[src/rtl/pico_stream_router.sv]
// pico_stream_router: registered router between the pico parallel bus, the
// camera port, the SIMD core and the LCD driver. Pico writes or camera pixels
// feed a valid/ready LCD output register. SIMD results, or a loopback copy of
// accepted LCD beats, fill a readback FIFO that the pico drains with bus reads.
module pico_stream_router #(
  parameter int              DW          = 8,
  parameter int              FIFO_DEPTH  = 16,
  parameter int              SYNC_STAGES = 2,
  parameter logic [DW-1:0]   EMPTY_FILL  = {DW{1'b1}}
) (
  input  logic          clk,
  input  logic          rst,
  input  logic          pico_cs_n,
  input  logic          pico_wr_n,
  input  logic          pico_rd_n,
  input  logic [DW-1:0] pico_data_in,
  output logic [DW-1:0] pico_data_out,
  output logic          pico_data_oe,
  input  logic          sel_poc,
  input  logic          sel_sod,
  input  logic [DW-1:0] cam_data,
  input  logic          cam_valid,
  input  logic [DW-1:0] simd_data,
  input  logic          simd_valid,
  output logic [DW-1:0] lcd_data,
  output logic          lcd_valid,
  input  logic          lcd_ready,
  output logic          fifo_empty,
  output logic          fifo_full,
  output logic          ovf_flag,
  input  logic          clr_flags
);

  localparam int          AW      = $clog2(FIFO_DEPTH);
  localparam logic [AW:0] PTR_ONE = (AW + 1)'(1);

  // Synchroniser chains and bus event detection
  logic [SYNC_STAGES-1:0] r_cs_sync;
  logic [SYNC_STAGES-1:0] r_wr_sync;
  logic [SYNC_STAGES-1:0] r_rd_sync;
  logic [DW-1:0]          r_data_sync [SYNC_STAGES];
  logic                   r_wr_prev;
  logic                   r_rd_prev;
  logic                   r_wr_evt;
  logic                   r_rd_evt;
  logic [DW-1:0]          r_wr_data;

  logic                   w_cs_s;
  logic                   w_wr_s;
  logic                   w_rd_s;
  logic [DW-1:0]          w_data_s;
  logic                   w_wr_fall;
  logic                   w_rd_fall;

  // LCD output register and sticky overflow flag
  logic [DW-1:0]          r_lcd_data;
  logic                   r_lcd_valid;
  logic                   r_ovf;

  logic                   w_src_beat;
  logic [DW-1:0]          w_src_data;
  logic                   w_lcd_take;
  logic                   w_lcd_drop;

  // Readback FIFO
  logic [DW-1:0]          r_mem [FIFO_DEPTH];
  logic [AW:0]            r_wr_ptr;
  logic [AW:0]            r_rd_ptr;
  logic                   r_empty;
  logic                   r_full;
  logic [DW-1:0]          r_pico_out;

  logic                   w_push_req;
  logic [DW-1:0]          w_push_data;
  logic                   w_pop;
  logic                   w_push;
  logic                   w_fifo_drop;
  logic [AW:0]            w_wr_ptr_nxt;
  logic [AW:0]            w_rd_ptr_nxt;

  assign w_cs_s   = r_cs_sync[SYNC_STAGES-1];
  assign w_wr_s   = r_wr_sync[SYNC_STAGES-1];
  assign w_rd_s   = r_rd_sync[SYNC_STAGES-1];
  assign w_data_s = r_data_sync[SYNC_STAGES-1];

  // A strobe event is a high-to-low step of the synced strobe while chip select is low.
  assign w_wr_fall = r_wr_prev & ~w_wr_s & ~w_cs_s;
  assign w_rd_fall = r_rd_prev & ~w_rd_s & ~w_cs_s;

  // Bring the asynchronous bus into clk and turn strobe edges into 1-cycle pulses.
  always_ff @(posedge clk) begin
    if (rst) begin
      // NOTE: every register holding state is written with <= so all flops
      // update from the same pre-edge values; = here would chain the stages.
      r_cs_sync <= '1;
      r_wr_sync <= '1;
      r_rd_sync <= '1;
      for (int i = 0; i < SYNC_STAGES; i++) r_data_sync[i] <= '0;
      r_wr_prev <= 1'b1;
      r_rd_prev <= 1'b1;
      r_wr_evt  <= 1'b0;
      r_rd_evt  <= 1'b0;
      r_wr_data <= '0;
    end else begin
      r_cs_sync[0]   <= pico_cs_n;
      r_wr_sync[0]   <= pico_wr_n;
      r_rd_sync[0]   <= pico_rd_n;
      r_data_sync[0] <= pico_data_in;
      for (int i = 1; i < SYNC_STAGES; i++) begin
        r_cs_sync[i]   <= r_cs_sync[i-1];
        r_wr_sync[i]   <= r_wr_sync[i-1];
        r_rd_sync[i]   <= r_rd_sync[i-1];
        r_data_sync[i] <= r_data_sync[i-1];
      end
      r_wr_prev <= w_wr_s;
      r_rd_prev <= w_rd_s;
      r_wr_evt  <= w_wr_fall;
      r_rd_evt  <= w_rd_fall;
      if (w_wr_fall) r_wr_data <= w_data_s;
    end
  end

  // Source selection for the LCD; a beat is taken when the register is free or draining.
  assign w_src_beat = sel_poc ? cam_valid : r_wr_evt;
  assign w_src_data = sel_poc ? cam_data  : r_wr_data;
  assign w_lcd_take = w_src_beat & (~r_lcd_valid | lcd_ready);
  assign w_lcd_drop = w_src_beat & r_lcd_valid & ~lcd_ready;

  // FIFO push/pop decisions; a full FIFO still accepts when the same cycle pops.
  assign w_push_req   = sel_sod ? simd_valid : w_lcd_take;
  assign w_push_data  = sel_sod ? simd_data  : w_src_data;
  assign w_pop        = r_rd_evt & ~r_empty;
  assign w_push       = w_push_req & (~r_full | w_pop);
  assign w_fifo_drop  = w_push_req & r_full & ~w_pop;
  assign w_wr_ptr_nxt = w_push ? (r_wr_ptr + PTR_ONE) : r_wr_ptr;
  assign w_rd_ptr_nxt = w_pop  ? (r_rd_ptr + PTR_ONE) : r_rd_ptr;

  // LCD valid/ready register plus the sticky drop flag (set wins over clear).
  always_ff @(posedge clk) begin
    if (rst) begin
      r_lcd_data  <= '0;
      r_lcd_valid <= 1'b0;
      r_ovf       <= 1'b0;
    end else begin
      if (w_lcd_take) begin
        r_lcd_data  <= w_src_data;
        r_lcd_valid <= 1'b1;
      end else if (r_lcd_valid && lcd_ready) begin
        r_lcd_valid <= 1'b0;
      end
      if (w_lcd_drop || w_fifo_drop) r_ovf <= 1'b1;
      else if (clr_flags)            r_ovf <= 1'b0;
    end
  end

  // FIFO storage: written only on an accepted push.
  always_ff @(posedge clk) begin
    // NOTE: the storage array has no reset; the pointers alone define which
    // entries are live, so stale contents are never observable.
    if (w_push) r_mem[r_wr_ptr[AW-1:0]] <= w_push_data;
  end

  // FIFO pointers with empty/full registered from the next-state pointers.
  always_ff @(posedge clk) begin
    if (rst) begin
      r_wr_ptr <= '0;
      r_rd_ptr <= '0;
      r_empty  <= 1'b1;
      r_full   <= 1'b0;
    end else begin
      r_wr_ptr <= w_wr_ptr_nxt;
      r_rd_ptr <= w_rd_ptr_nxt;
      r_empty  <= (w_wr_ptr_nxt == w_rd_ptr_nxt);
      r_full   <= (w_wr_ptr_nxt[AW] != w_rd_ptr_nxt[AW]) &&
                  (w_wr_ptr_nxt[AW-1:0] == w_rd_ptr_nxt[AW-1:0]);
    end
  end

  // Bus read data: head of the FIFO, or the fill pattern when nothing is queued.
  always_ff @(posedge clk) begin
    if (rst) begin
      r_pico_out <= '0;
    end else if (r_rd_evt) begin
      r_pico_out <= r_empty ? EMPTY_FILL : r_mem[r_rd_ptr[AW-1:0]];
    end
  end

  assign pico_data_out = r_pico_out;
  assign pico_data_oe  = ~w_cs_s & ~w_rd_s;
  assign lcd_data      = r_lcd_data;
  assign lcd_valid     = r_lcd_valid;
  assign fifo_empty    = r_empty;
  assign fifo_full     = r_full;
  assign ovf_flag      = r_ovf;

endmodule

[config.mk]
export PLATFORM = asap7
export DESIGN_NAME = pico_stream_router
export DESIGN_NICKNAME = d
export VERILOG_FILES = /design/src/rtl/pico_stream_router.sv
export SDC_FILE = /design/constraint.sdc
export NUM_CORES = 1
export LEC_CHECK = 0
export BUFFER_PORTS_ARGS = -buffer_cell BUFx2_ASAP7_75t_R
export CORE_MARGIN = 2.5
export CORE_UTILIZATION = 35
export CORNER = BC
export CTS_CLUSTER_DIAMETER = 15
export DETAILED_ROUTE_END_ITERATION = 10
export PLACE_DENSITY_LB_ADDON = 0.12
export SYNTH_ARGS = -nofsm -noshare
export SYNTH_HDL_FRONTEND = slang
export SYNTH_SLANG_ARGS = --single-unit
[constraint.sdc]
# times in ps, capacitances in fF
create_clock -name clk -period 270 [get_ports clk]
set_clock_uncertainty 5 [all_clocks]
set_input_delay 0 -clock clk [delete_from_list [all_inputs] [get_ports clk]]
set_output_delay 0 -clock clk [all_outputs]
set_load 2 [all_outputs]
# Yosys cells after proc, flatten, opt, wreduce, memory -nomap -nowiden
# Memory sizes are Yosys's and may differ from the RTL's. A register that Yosys moved wholly into a read port is not among the register bits.
# Cells that the tools add are included.
word_totals:
  in_bits: 35
  elab_cells: 70
  reg_bits: 40
  mem_bits_rw: 144
  memories: 2
  out_inout_bits: 21
op_classes:
  n_bitwise: 24
  reduce_logical: 5
  eq_ne: 3
  add_sub_neg: 2
  muxes: 19
mem_list:
  columns: ["memory", "words", "word_bits", "read_ports", "rd_clocked_by_memory_dff", "write_ports", "line", "source"]
  rows:
  - ["r_mem", 16, 8, 1, 1, 1, "66", "logic [DW-1:0] r_mem [FIFO_DEPTH];"]
  - ["r_data_sync", 2, 8, 2, 1, 2, "41", "logic [DW-1:0] r_data_sync [SYNC_STAGES];"]
ops:
  columns: ["op", "n"]
  rows:
  - ["two-way mux 8 bit", 5]
  - ["AND 1 bit", 12]
  - ["two-way mux 1 bit", 11]
  - ["adder 5 x 1 -> 5 bit, second input constant", 2]
  - ["two-way mux 5 bit", 2]
  - ["inverter 1 bit", 8]
  - ["equality test 5 bit", 1]
  - ["equality test 4 bit", 1]
  - ["two-way mux 4 bit", 1]
  - ["OR 1 bit", 4]
  - ["nonzero test 2 bit", 2]
  - ["logical AND 1 bit", 2]
  - ["logical OR 1 bit", 1]
  - ["!= test 1 bit", 1]

# Longest topological paths before layout
# Gate-level depths: netlist of the first run.
depth:
  depth_word: 8
  depth_mapped: 10
  ltp_nobuf: 7

# Worst setup path after synthesis of the first run
# OpenSTA, ideal clock, no wires.
synth_path:
  path_type: "reg2reg"
  from: "register r_rd_evt"
  to: "register r_full, in the netlist fifo_full"
  required_ps: 249.8
  t_arrival_ps: 228.6
  setup_slack_ps: 21.2
  path_stages_with_launch: 8
  setup_ps: 15.2
  path_buffers: 0
  period_less_slack_ps: 248.8
  cell_sequence: "DFFHQNx1 -> INVx1 -> NAND2x1 -> OR4x1 -> XNOR2x2 -> XOR2x2 -> AND4x1 -> AND3x2"
synth_between:
  elab_chain_cells: 6
  elab_cells_between_ends: 8
  classes_between: "eq/ne (2); mux (2); bitwise (3); reduce/logical (1)"
synth_rtl:
  columns: ["element", "line", "source"]
  rows:
  - ["start, declared", "45", "logic r_rd_evt;"]
  - ["start signal, assigned", "118", "r_rd_evt <= w_rd_fall;"]
  - ["AND 1 bit (*)", "132", "assign w_pop = r_rd_evt & ~r_empty;"]
  - ["OR 1 bit", "133", "assign w_push = w_push_req & (~r_full | w_pop);"]
  - ["AND 1 bit", "133", null]
  - ["two-way mux 5 bit", "135", "assign w_wr_ptr_nxt = w_push ? (r_wr_ptr + PTR_ONE) : r_wr_ptr;"]
  - ["equality test 4 bit or != test 1 bit (tied branches)", "175, 174", null]
  - ["logical AND 1 bit (*)", "174", "r_full <= (w_wr_ptr_nxt[AW] != w_rd_ptr_nxt[AW]) &&"]
  - ["end signal, assigned", "174", null]
  - ["end, declared", "70", "logic r_full;"]
# Every way passes the cells marked *; elsewhere a longest branch is shown, timed or not.
# A chain may end at the register's enable or synchronous reset.

# Final worst setup path of the first run
layout_path:
  from: "register r_lcd_valid, in the netlist lcd_valid"
  to: "register r_full, in the netlist fifo_full"
layout_between:
  elab_chain_cells: 8
  elab_cells_between_ends: 9
  classes_between: "eq/ne (2); mux (2); bitwise (4); reduce/logical (1)"
layout_rtl:
  columns: ["element", "line", "source"]
  rows:
  - ["start, declared", "57", "logic r_lcd_valid;"]
  - ["start signal, assigned", "142", "r_lcd_valid <= 1'b0;"]
  - ["start signal, assigned", "147", "r_lcd_valid <= 1'b1;"]
  - ["start signal, assigned", "149", "r_lcd_valid <= 1'b0;"]
  - ["inverter 1 bit (*)", "126", "assign w_lcd_take = w_src_beat & (~r_lcd_valid | lcd_ready);"]
  - ["OR 1 bit (*)", "126", null]
  - ["AND 1 bit (*)", "126", null]
  - ["two-way mux 1 bit (*)", "130", "assign w_push_req = sel_sod ? simd_valid : w_lcd_take;"]
  - ["AND 1 bit (*)", "133", null]
  - ["two-way mux 5 bit (*)", "135", null]
  - ["equality test 4 bit or != test 1 bit (tied branches)", "175, 174", null]
  - ["logical AND 1 bit (*)", "174", null]
# Marks and branches as above.

==> results of run 1 <==
[how the worst max path moves through the flow]
stage               depth (start not counted)                    to  slack, ps              startpoint
floorplan                                   7  fifo_full$_SDFF_PP0_         21     r_rd_evt$_SDFF_PP0_
global placement                            7  fifo_full$_SDFF_PP0_         33  lcd_valid$_SDFFE_PP0P_
detailed placement                          7  fifo_full$_SDFF_PP0_         31  lcd_valid$_SDFFE_PP0P_
CTS                                         7  fifo_full$_SDFF_PP0_         33  lcd_valid$_SDFFE_PP0P_
global route                                7  fifo_full$_SDFF_PP0_         23  lcd_valid$_SDFFE_PP0P_
finish                                      7  fifo_full$_SDFF_PP0_         32  lcd_valid$_SDFFE_PP0P_
[critical path, delay by kind of cell (launching register included)]
family                    cells  cell delay [ps]
xor gates and xnor gates      2               51
AOI/OAI and AO/OA             2               65
and+or+nand+nor               3               63
DFF                           1               45
[per-layer routing]
| layer | wire length (um) | part of all wire, % |
|---|---|---|
| M2 | 1190 | 45 |
| M3 | 1250 | 47 |
| M4 | 149 | 5.6 |
| M5 | 53 | 2.0 |
| M6 | 0 | 0 |
| M7 | 0 | 0 |
[placed cells by master (no fill, tap or decap), types with 11 or more instances in the layout]
| master | Yosys | routed |
|---|---|---|
| AO21x1 | 165 | 165 |
| OR3x1 | 24 | 24 |
| OA21x2 | 18 | 18 |
| AND2x2 | 52 | 52 |
| DFFHQNx1 | 192 | 191 |
| OR2x2 | 29 | 29 |
| BUFx2 | 58 | 191 |
| INVx1 | 81 | 81 |
| NAND2x1 | 64 | 64 |
| BUFx3 | 19 | 27 |
| AND3x1 | 19 | 19 |
| BUFx10 | 0 | 16 |
| NOR2x1 | 156 | 156 |
| OA211x2 | 66 | 66 |
| XNOR2x2 | 11 | 11 |
[cell families (layout without fill, tap and decap cells)]
group / after synthesis / count (layout) / share of synthesized area [%]
buf+inv: 160 / 334 / 7.75
xor+xnor: 14 / 14 / 1.81
compound gates: 261 / 261 / 20.6
flops: 192 / 192 / 44.6
simple gates: 356 / 356 / 25.2
[area by class of cell]
class	instances	area (um2)
Clock buffer	21	4.59
Clock inverter	11	2.13
Fill cell	1784	204
Inverter	81	3.54
Multi-Input combinational cell	631	59.7
Sequential cell	192	56.0
Tap cell	138	4.02
Timing Repair Buffer	221	16.7
[cells in the mapped netlist (6+ instances only)]
master	number	area, um2
OR2x2	29	2.54
BUFx2	58	4.23
NOR2x1	156	13.6
BUFx3	19	1.66
XNOR2x2	11	1.76
INVx1	81	3.54
OA211x2	66	7.70
OA21x2	18	1.84
NAND2x1	64	5.60
AND2x2	52	4.55
AO221x1	8	1.17
DFFHQNx1	192	56.0
AND3x1	19	1.66
AND4x1	6	0.612
OR3x1	24	2.10
AO21x1	165	14.4
[stage by stage]
step	cells	total power [mW]	area [um2]	setup slack, ps	hold WS, ps
floorplan	983	1.63	125	21.2	-2.85
global placement	1127	1.67	130	32.7	8.87
detailed placement	1127	1.67	130	30.7	8.87
CTS	1294	2.67	147	32.6	0.0696
global route	1295	2.72	147	22.7	1.01
finish	1295	2.66	147	32.1	2.02
[flip-flops by register name, summed over array words and instances (netlist names), 2 cells and up]
register	count
pico_data_out	8
r_mem	128
r_wr_ptr	5
r_data_sync	16
r_rd_sync	2
r_wr_sync	2
r_cs_sync	2
r_wr_data	8
r_rd_ptr	5
lcd_data	8
[power groups by stage]
stage | clock network, mW | logic (mW) | registers [mW]
after CTS | 0.997 | 0.378 | 1.30
after detailed placement | 0 | 0.334 | 1.33
final | 0.982 | 0.377 | 1.30
after global routing | 1.03 | 0.398 | 1.30
after floorplan | 0 | 0.301 | 1.33
after global placement | 0 | 0.333 | 1.34
==> impl_metrics.json, run 1 <==
{
  "status": "completed",
  "dieArea_um2": 573,
  "seqPwrFrac_pct": 48.8,
  "area_delta_synth_final_pct": 17.0,
  "slew_headroom_pct": 51.4,
  "clk_pin_slew_worst_paths_ps": 16,
  "leakage_nw": 96.8,
  "p_sw_mw": 0.685,
  "max_cap_violations": 0,
  "crit_type": "reg2reg",
  "ys_seq_elements": 192,
  "post_drt_via_cell_ratio": 6.43,
  "hp-start": "sel_sod",
  "p_comb_share_pct": 14.2,
  "worstHoldPathCells": 4,
  "max_clock_freq_ghz": 4.20,
  "setup_viol": 0,
  "slowest_delay_ps": 45,
  "fin_crit_ps": 238,
  "postCtsSetupRepairBufs": 0,
  "arrival_ps": 291,
  "avgSynthCellArea_um2": 0.128,
  "hold_viol": 0,
  "design.core.area_um2": 351,
  "seq_area_frac_synth_pct": 44.6,
  "syn_nets": 1018,
  "holdPathEnd": "r_mem[2][4]$_DFFE_PP_",
  "r2r-end": "fifo_full$_SDFF_PP0_",
  "hpwlAfterDp_mm": 1.69,
  "max-vdd-ir-drop_uv": 5560,
  "min_path_type": "in2reg",
  "overflow": 0,
  "cts_max_path_buffers": 2,
  "syn_area_um2": 125,
  "fin_crit_sh_pct": 88.1,
  "power.density_nw_per_um2": 18100,
  "async_flop_share_pct": 0,
  "grt_use_total_pct": 5.67,
  "cts_tree": "done",
  "grtUsagem2_pct": 13.0,
  "wl_per_cell_um": 2.04,
  "intPower_mw": 1.97,
  "utilization_pct": 41.8,
  "grt.busiest_layer": "M2",
  "antenna_cells": 0,
  "drc": 0,
  "ys_warn_count": 1,
  "p_clk_share_pct": 37.0,
  "syn_inst": 983,
  "numCtsBuffers": 17,
  "cts_resized": 0,
  "end_kind": "flop",
  "use_m4_pct": 2.03,
  "dieWidth_um": 23.9,
  "yosysUniqueCellTypes": 28,
  "path_cells": "NOR2x1 -> AOI211x1 -> OA211x2 -> XNOR2x2 -> XNOR2x2 -> AND4x1 -> AND3x2",
  "postCtsHoldBufs": 135,
  "tns_ps": 0,
  "cts_sinks": 192,
  "r2r_cells": 7,
  "maxSlewViolCount": 0,
  "start_kind": "flop",
  "tightest_slew_ps": 156,
  "postRouteAntennaNets": 0,
  "rrSetupSlack_ps": 32,
  "ctsRootBufferMaster": "BUFx4",
  "insertion_delay_ps": 67,
  "gp_congestion": 0.526,
  "drive_gt1_share_pct": 37.6,
  "num_rows": 69,
  "worst_r2r_startpoint": "lcd_valid$_SDFFE_PP0P_",
  "drt-total-wl_mm": 2.65,
  "synthFlopType": "DFFHQNx1",
  "portBuffers": 55,
  "grt_pass1_vias": 7870,
  "critical_path.most_common_cell": "XNOR2x2",
  "rsz0062_at_grt": "false",
  "initial_core_util_pct": 35.7,
  "cp_data_required_time_ps": 323,
  "drt_pass1_iterations": 4,
  "grtUsagem3_pct": 11.2,
  "htree_levels": 4,
  "drtIter0Drc": 127,
  "ios": 56,
  "cpMaxStageDelayCell": "DFFHQNx1",
  "grt_start_max_net_pins": 65,
  "fp.dieH_um": 23.9,
  "grt_pass1_wl_mm": 4.08,
  "worstPathMaxFanout": 6,
  "swShare_pct": 25.8,
  "dr_total_vias": 8326,
  "num-nets-final": 1179
}
No activity file was read; power rests on OpenSTA's default activity.
==> run 2: changes to the inputs <==
--- a/config.mk
+++ b/config.mk
@@ -6,6 +6,7 @@
 export NUM_CORES = 1
 export LEC_CHECK = 0
 export BUFFER_PORTS_ARGS = -buffer_cell BUFx2_ASAP7_75t_R
+export CORE_ASPECT_RATIO = 1.2
 export CORE_MARGIN = 2.5
 export CORE_UTILIZATION = 35
 export CORNER = BC
==> run 2 against run 1 <==
- first-iteration DRC count is 69% higher
- non-clock buffer count did not move
- wire length is 5.3% higher
- maximum frequency decreased by 0.52%
- largest power group unchanged
- highest routed layer unchanged
==> impl_metrics.json, run 2 (synthesis gave the netlist of run 1 again) <==
{
  "setup_viol": 0,
  "grt_pass1_wl_mm": 4.25,
  "crit_type": "reg2reg",
  "dr_total_vias": 8403,
  "dieWidth_um": 22.3,
  "hp-start": "rst",
  "leakage_nw": 96.7,
  "cts_tree": "done",
  "critPathLaunch": "lcd_valid$_SDFFE_PP0P_",
  "drc": 0,
  "register_area_um2": 56.0,
  "ctsRootBufferMaster": "BUFx4",
  "cts_max_path_buffers": 2,
  "htree_levels": 4,
  "power.density_nw_per_um2": 18000,
  "num_rows": 76,
  "drtIter0Drc": 215,
  "utilization_pct": 41.3,
  "tns_ps": 0,
  "cts_resized": 0,
  "slew_headroom_pct": 67.1,
  "status": "completed",
  "drt_pass1_iterations": 4,
  "dieArea_um2": 573,
  "largest_reg_flops": 128,
  "overflow": 0,
  "cts_sinks": 192,
  "grt_use_total_pct": 5.84,
  "insertion_delay_ps": 65,
  "r2r_cells": 7,
  "wl_per_cell_um": 2.13,
  "fin_total_pwr_mw": 2.63,
  "fin_crit_sh_pct": 88.6,
  "gp_congestion": 0.536,
  "max_cap_violations": 0,
  "grt_start_max_net_pins": 65,
  "arrival_ps": 290,
  "postRouteAntennaNets": 0,
  "fin_crit_ps": 239,
  "antenna_cells": 0,
  "multi_input_area_um2": 59.7,
  "area_delta_synth_final_pct": 16.4,
  "ios": 56,
  "cp_data_required_time_ps": 321,
  "initial_core_util_pct": 35.5,
  "worstHoldPathCells": 6,
  "worst_r2r_startpoint": "lcd_valid$_SDFFE_PP0P_",
  "portBuffers": 55,
  "hpwlAfterDp_mm": 1.83,
  "fillerInstances": 1770,
  "hold_viol": 0,
  "max_clock_freq_ghz": 4.18,
  "max-vdd-ir-drop_uv": 5390,
  "grt_pass1_vias": 7807,
  "start_kind": "flop",
  "drive_gt1_share_pct": 37.5,
  "maxSlewViolCount": 0,
  "design.core.area_um2": 353,
  "num-nets-final": 1179,
  "tightest_slew_ps": 105,
  "clk_pin_slew_worst_paths_ps": 15,
  "numCtsBuffers": 17,
  "post_drt_via_cell_ratio": 6.43,
  "most-common-layout-cells": "191 x BUFx2, 191 x DFFHQNx1, 165 x AO21x1, 156 x NOR2x1, 81 x INVx1",
  "drt-total-wl_mm": 2.78,
  "worstPathMaxFanout": 6,
  "fp.dieH_um": 25.7,
  "end_kind": "flop",
  "min_path_type": "in2reg",
  "rsz0062_at_grt": "false"
}
==> run 2: power breakdown <==
part,internal [mW],total [mW],switching [mW]
registers,1.23,1.30,0.0706
logic,0.224,0.382,0.157
clock network,0.548,0.951,0.404
==> run 2: metrics by stage <==
stage | std cells | instance area, um2 | hold slack [ps] | setup WS, ps
2_1_floorplan | 983 | 125 | -2.85 | 21.2
3_3_place_gp | 1142 | 131 | 8.79 | 34.3
3_5_place_dp | 1142 | 131 | 8.96 | 30.7
4_1_cts | 1307 | 146 | 0.00915 | 31.8
5_1_grt | 1307 | 146 | 2.48 | 25.3
6_report | 1307 | 146 | 3.41 | 30.9
==> run 2: worst paths after layout <==
| check | end | slack (ps) |
|---|---|---|
| max reg2reg | fifo_full$_SDFF_PP0_ | 31 |
| min reg2reg | r_cs_sync[1]$_SDFF_PP1_ | 22 |
| max | fifo_full$_SDFF_PP0_ | 31 |
| min | r_rd_ptr[2]$_SDFF_PP0_ | 3 |
==> run 2: per-layer routing <==
metal,share of wire (%),routed length [um],up-vias,global-route usage [%]
M1,-,-,3527,-
M2,46,1290,4622,13.7
M3,46,1290,226,11.2
M4,6.0,168,28,2.09
M5,1.3,35,0,1.34
M6,0,0,0,0
M7,0,0,-,0
==> run 2: final cells by class <==
type | count | share of cell area (%)
Timing Repair Buffer | 221 | 11.5
Inverter | 81 | 2.43
Multi-Input combinational cell | 631 | 40.9
Clock inverter | 6 | 0.319
Tap cell | 152 | 3.04
Sequential cell | 192 | 38.3
Clock buffer | 24 | 3.51
==> run 2: timing repair <==
item                                   in CTS  in global routing
hold buffers                              135                  0
setup buffers                               0                  0
endpoints found under the hold margin     184                  0
==> run 2: critical path: stages (launching register included) <==
cell	delay [ps]
DFFHQNx1	45
NOR2x1	17
AOI211x1	28
OA211x2	38
XNOR2x2	30
XNOR2x2	21
AND4x1	24
AND3x2	21
==> run 3: changes to the inputs <==
--- a/config.mk
+++ b/config.mk
@@ -10,6 +10,7 @@
 export CORE_MARGIN = 2.5
 export CORE_UTILIZATION = 35
 export CORNER = BC
+export CTS_BUF_LIST = BUFx8_ASAP7_75t_R
 export CTS_CLUSTER_DIAMETER = 15
 export DETAILED_ROUTE_END_ITERATION = 10
 export PLACE_DENSITY_LB_ADDON = 0.12
==> run 3 against run 2 <==
- combinational power decreased by 4%
- final cell count decreased by 3.3%
- largest cell class unchanged
- critical endpoint is now pico_data_out[6]$_SDFFE_PP0P_
- critical path depth increased by 1
- maximum frequency about the same
- die area unchanged
==> impl_metrics.json, run 3 (synthesis gave the netlist of run 1 again) <==
{
  "status": "completed",
  "arrival_ps": 276,
  "most-common-layout-cells": "191 x DFFHQNx1, 165 x AO21x1, 156 x NOR2x1, 147 x BUFx2, 82 x INVx1",
  "drc": 0,
  "min_path_type": "in2reg",
  "grt_start_max_net_pins": 65,
  "layout.cells.most_common": "DFFHQNx1",
  "antenna_cells": 0,
  "dieArea_um2": 573,
  "cpLargestDelayFamily": "simple AND/OR/NAND/NOR gates",
  "rsz0062_at_grt": "false",
  "p_sw_mw": 0.615,
  "htree_levels": 4,
  "fp.dieH_um": 25.7,
  "numCtsBuffers": 17,
  "postRouteAntennaNets": 0,
  "overflow": 0,
  "crit_type": "reg2reg",
  "max-vdd-ir-drop_uv": 4360,
  "drt-total-wl_mm": 2.76,
  "setup_viol": 0,
  "fin_crit_ps": 239,
  "drt_pass1_iterations": 5,
  "cts_resized": 0,
  "start_kind": "flop",
  "hpwlAfterDp_mm": 1.83,
  "max_clock_freq_ghz": 4.18,
  "clk_pin_slew_worst_paths_ps": 16,
  "slowest_delay_ps": 53,
  "p_comb_share_pct": 15.5,
  "seqPwrFrac_pct": 54.6,
  "grt_use_total_pct": 5.77,
  "design.core.area_um2": 353,
  "dr_total_vias": 8245,
  "num-nets-final": 1136,
  "cts_tree": "done",
  "largest_reg_flops": 128,
  "maxSlewViolCount": 0,
  "portBuffers": 55,
  "intPower_mw": 1.76,
  "cpMaxStageDelayCell": "DFFHQNx2",
  "path_buf_inv": 2,
  "cts_max_path_buffers": 2,
  "insertion_delay_ps": 52,
  "area_delta_synth_final_pct": 12.7,
  "post_drt_via_cell_ratio": 6.52,
  "dieWidth_um": 22.3,
  "p_clk_share_pct": 30.0,
  "hold_viol": 0,
  "ctsRootBufferMaster": "BUFx8",
  "fillerInstances": 1766,
  "cp_data_required_time_ps": 307,
  "tns_ps": 0,
  "end_kind": "flop",
  "power.density_nw_per_um2": 16800,
  "drive_gt1_share_pct": 35.0,
  "grt_pass1_vias": 7634,
  "gp_congestion": 0.536,
  "num_rows": 76,
  "swShare_pct": 25.9,
  "path_cells": "BUFx6f -> NAND2x1 -> OA211x2 -> OR3x1 -> AND3x1 -> NOR2x1 -> AO221x1 -> INVx1",
  "initial_core_util_pct": 35.5,
  "slew_headroom_pct": 67.1,
  "wl_per_cell_um": 2.19,
  "grt_pass1_wl_mm": 4.19,
  "max_cap_violations": 0,
  "tightest_slew_ps": 105,
  "fin_total_pwr_mw": 2.38,
  "worstPathMaxFanout": 64,
  "ios": 56,
  "drtIter0Drc": 219,
  "fin_crit_sh_pct": 88.5,
  "leakage_nw": 92.8,
  "rrSetupSlack_ps": 31,
  "cts_sinks": 192
}
[run 3: area by class of cell]
type                            count  area (um2)  area share [%]
Tap cell                          152        4.43            3.14
Sequential cell                   192        56.0            39.6
Multi-Input combinational cell    631        59.7            42.3
Timing Repair Buffer              178        13.6            9.63
Clock inverter                     12       0.860           0.609
Inverter                           81        3.54            2.51
Clock buffer                       18        3.15            2.23
[run 3: metal layers]
metal | vias to the layer above | routed length, um | global-route usage [%]
M3 | 209 | 1270 | 11.1
M4 | 31 | 176 | 2.19
M5 | 0 | 37 | 1.34
M7 | - | 0 | 0
M2 | 4564 | 1280 | 13.5
M6 | 0 | 0 | 0
M1 | 3441 | - | -
[run 3: power groups by stage]
| stage | Combinational (mW) | Sequential [mW] | Clock (mW) |
|---|---|---|---|
| 2_1_floorplan | 0.301 | 1.33 | 0 |
| 3_5_place_dp | 0.340 | 1.33 | 0 |
| 3_3_place_gp | 0.339 | 1.34 | 0 |
| 5_1_grt | 0.387 | 1.30 | 0.753 |
| 4_1_cts | 0.370 | 1.30 | 0.725 |
| 6_report | 0.367 | 1.30 | 0.712 |
[run 3: repair_timing]
action	4_1_cts	5_1_grt
hold buffers	92	0
hold endpoints to repair	144	0
setup buffers	0	0
[run 3: per-stage QoR]
stage / util [%] / setup slack, ps / hold WS [ps] / cell area [um2] / cells
after global routing: 40.0 / 24.8 / 1.26 / 141 / 1264
after floorplan: - / 21.2 / -2.85 / 125 / 983
final: 40.0 / 31.0 / 3.18 / 141 / 1264
after CTS: 40.0 / 32.2 / 0.236 / 141 / 1264
after global placement: 36.9 / 34.3 / 8.79 / 131 / 1142
after detailed placement: 36.9 / 30.7 / 8.96 / 131 / 1142
[run 3: worst register-to-register path, stage by stage (launching register included)]
cell,delay [ps]
DFFHQNx2,53
BUFx6f,31
NAND2x1,45
OA211x2,22
OR3x1,14
AND3x1,23
NOR2x1,11
AO221x1,22
INVx1,7
[run 3: path summary, 6_finish.rpt]
check / startpoint / to / depth (start not counted)
worst max register to register: r_rd_ptr[1]$_SDFF_PP0_ / pico_data_out[6]$_SDFFE_PP0P_ / 8
worst max-delay path: r_rd_ptr[1]$_SDFF_PP0_ / pico_data_out[6]$_SDFFE_PP0P_ / 8
worst min-delay path: sel_poc / lcd_valid$_SDFFE_PP0P_ / 6
worst min register to register: r_cs_sync[0]$_SDFF_PP1_ / r_cs_sync[1]$_SDFF_PP1_ / 1
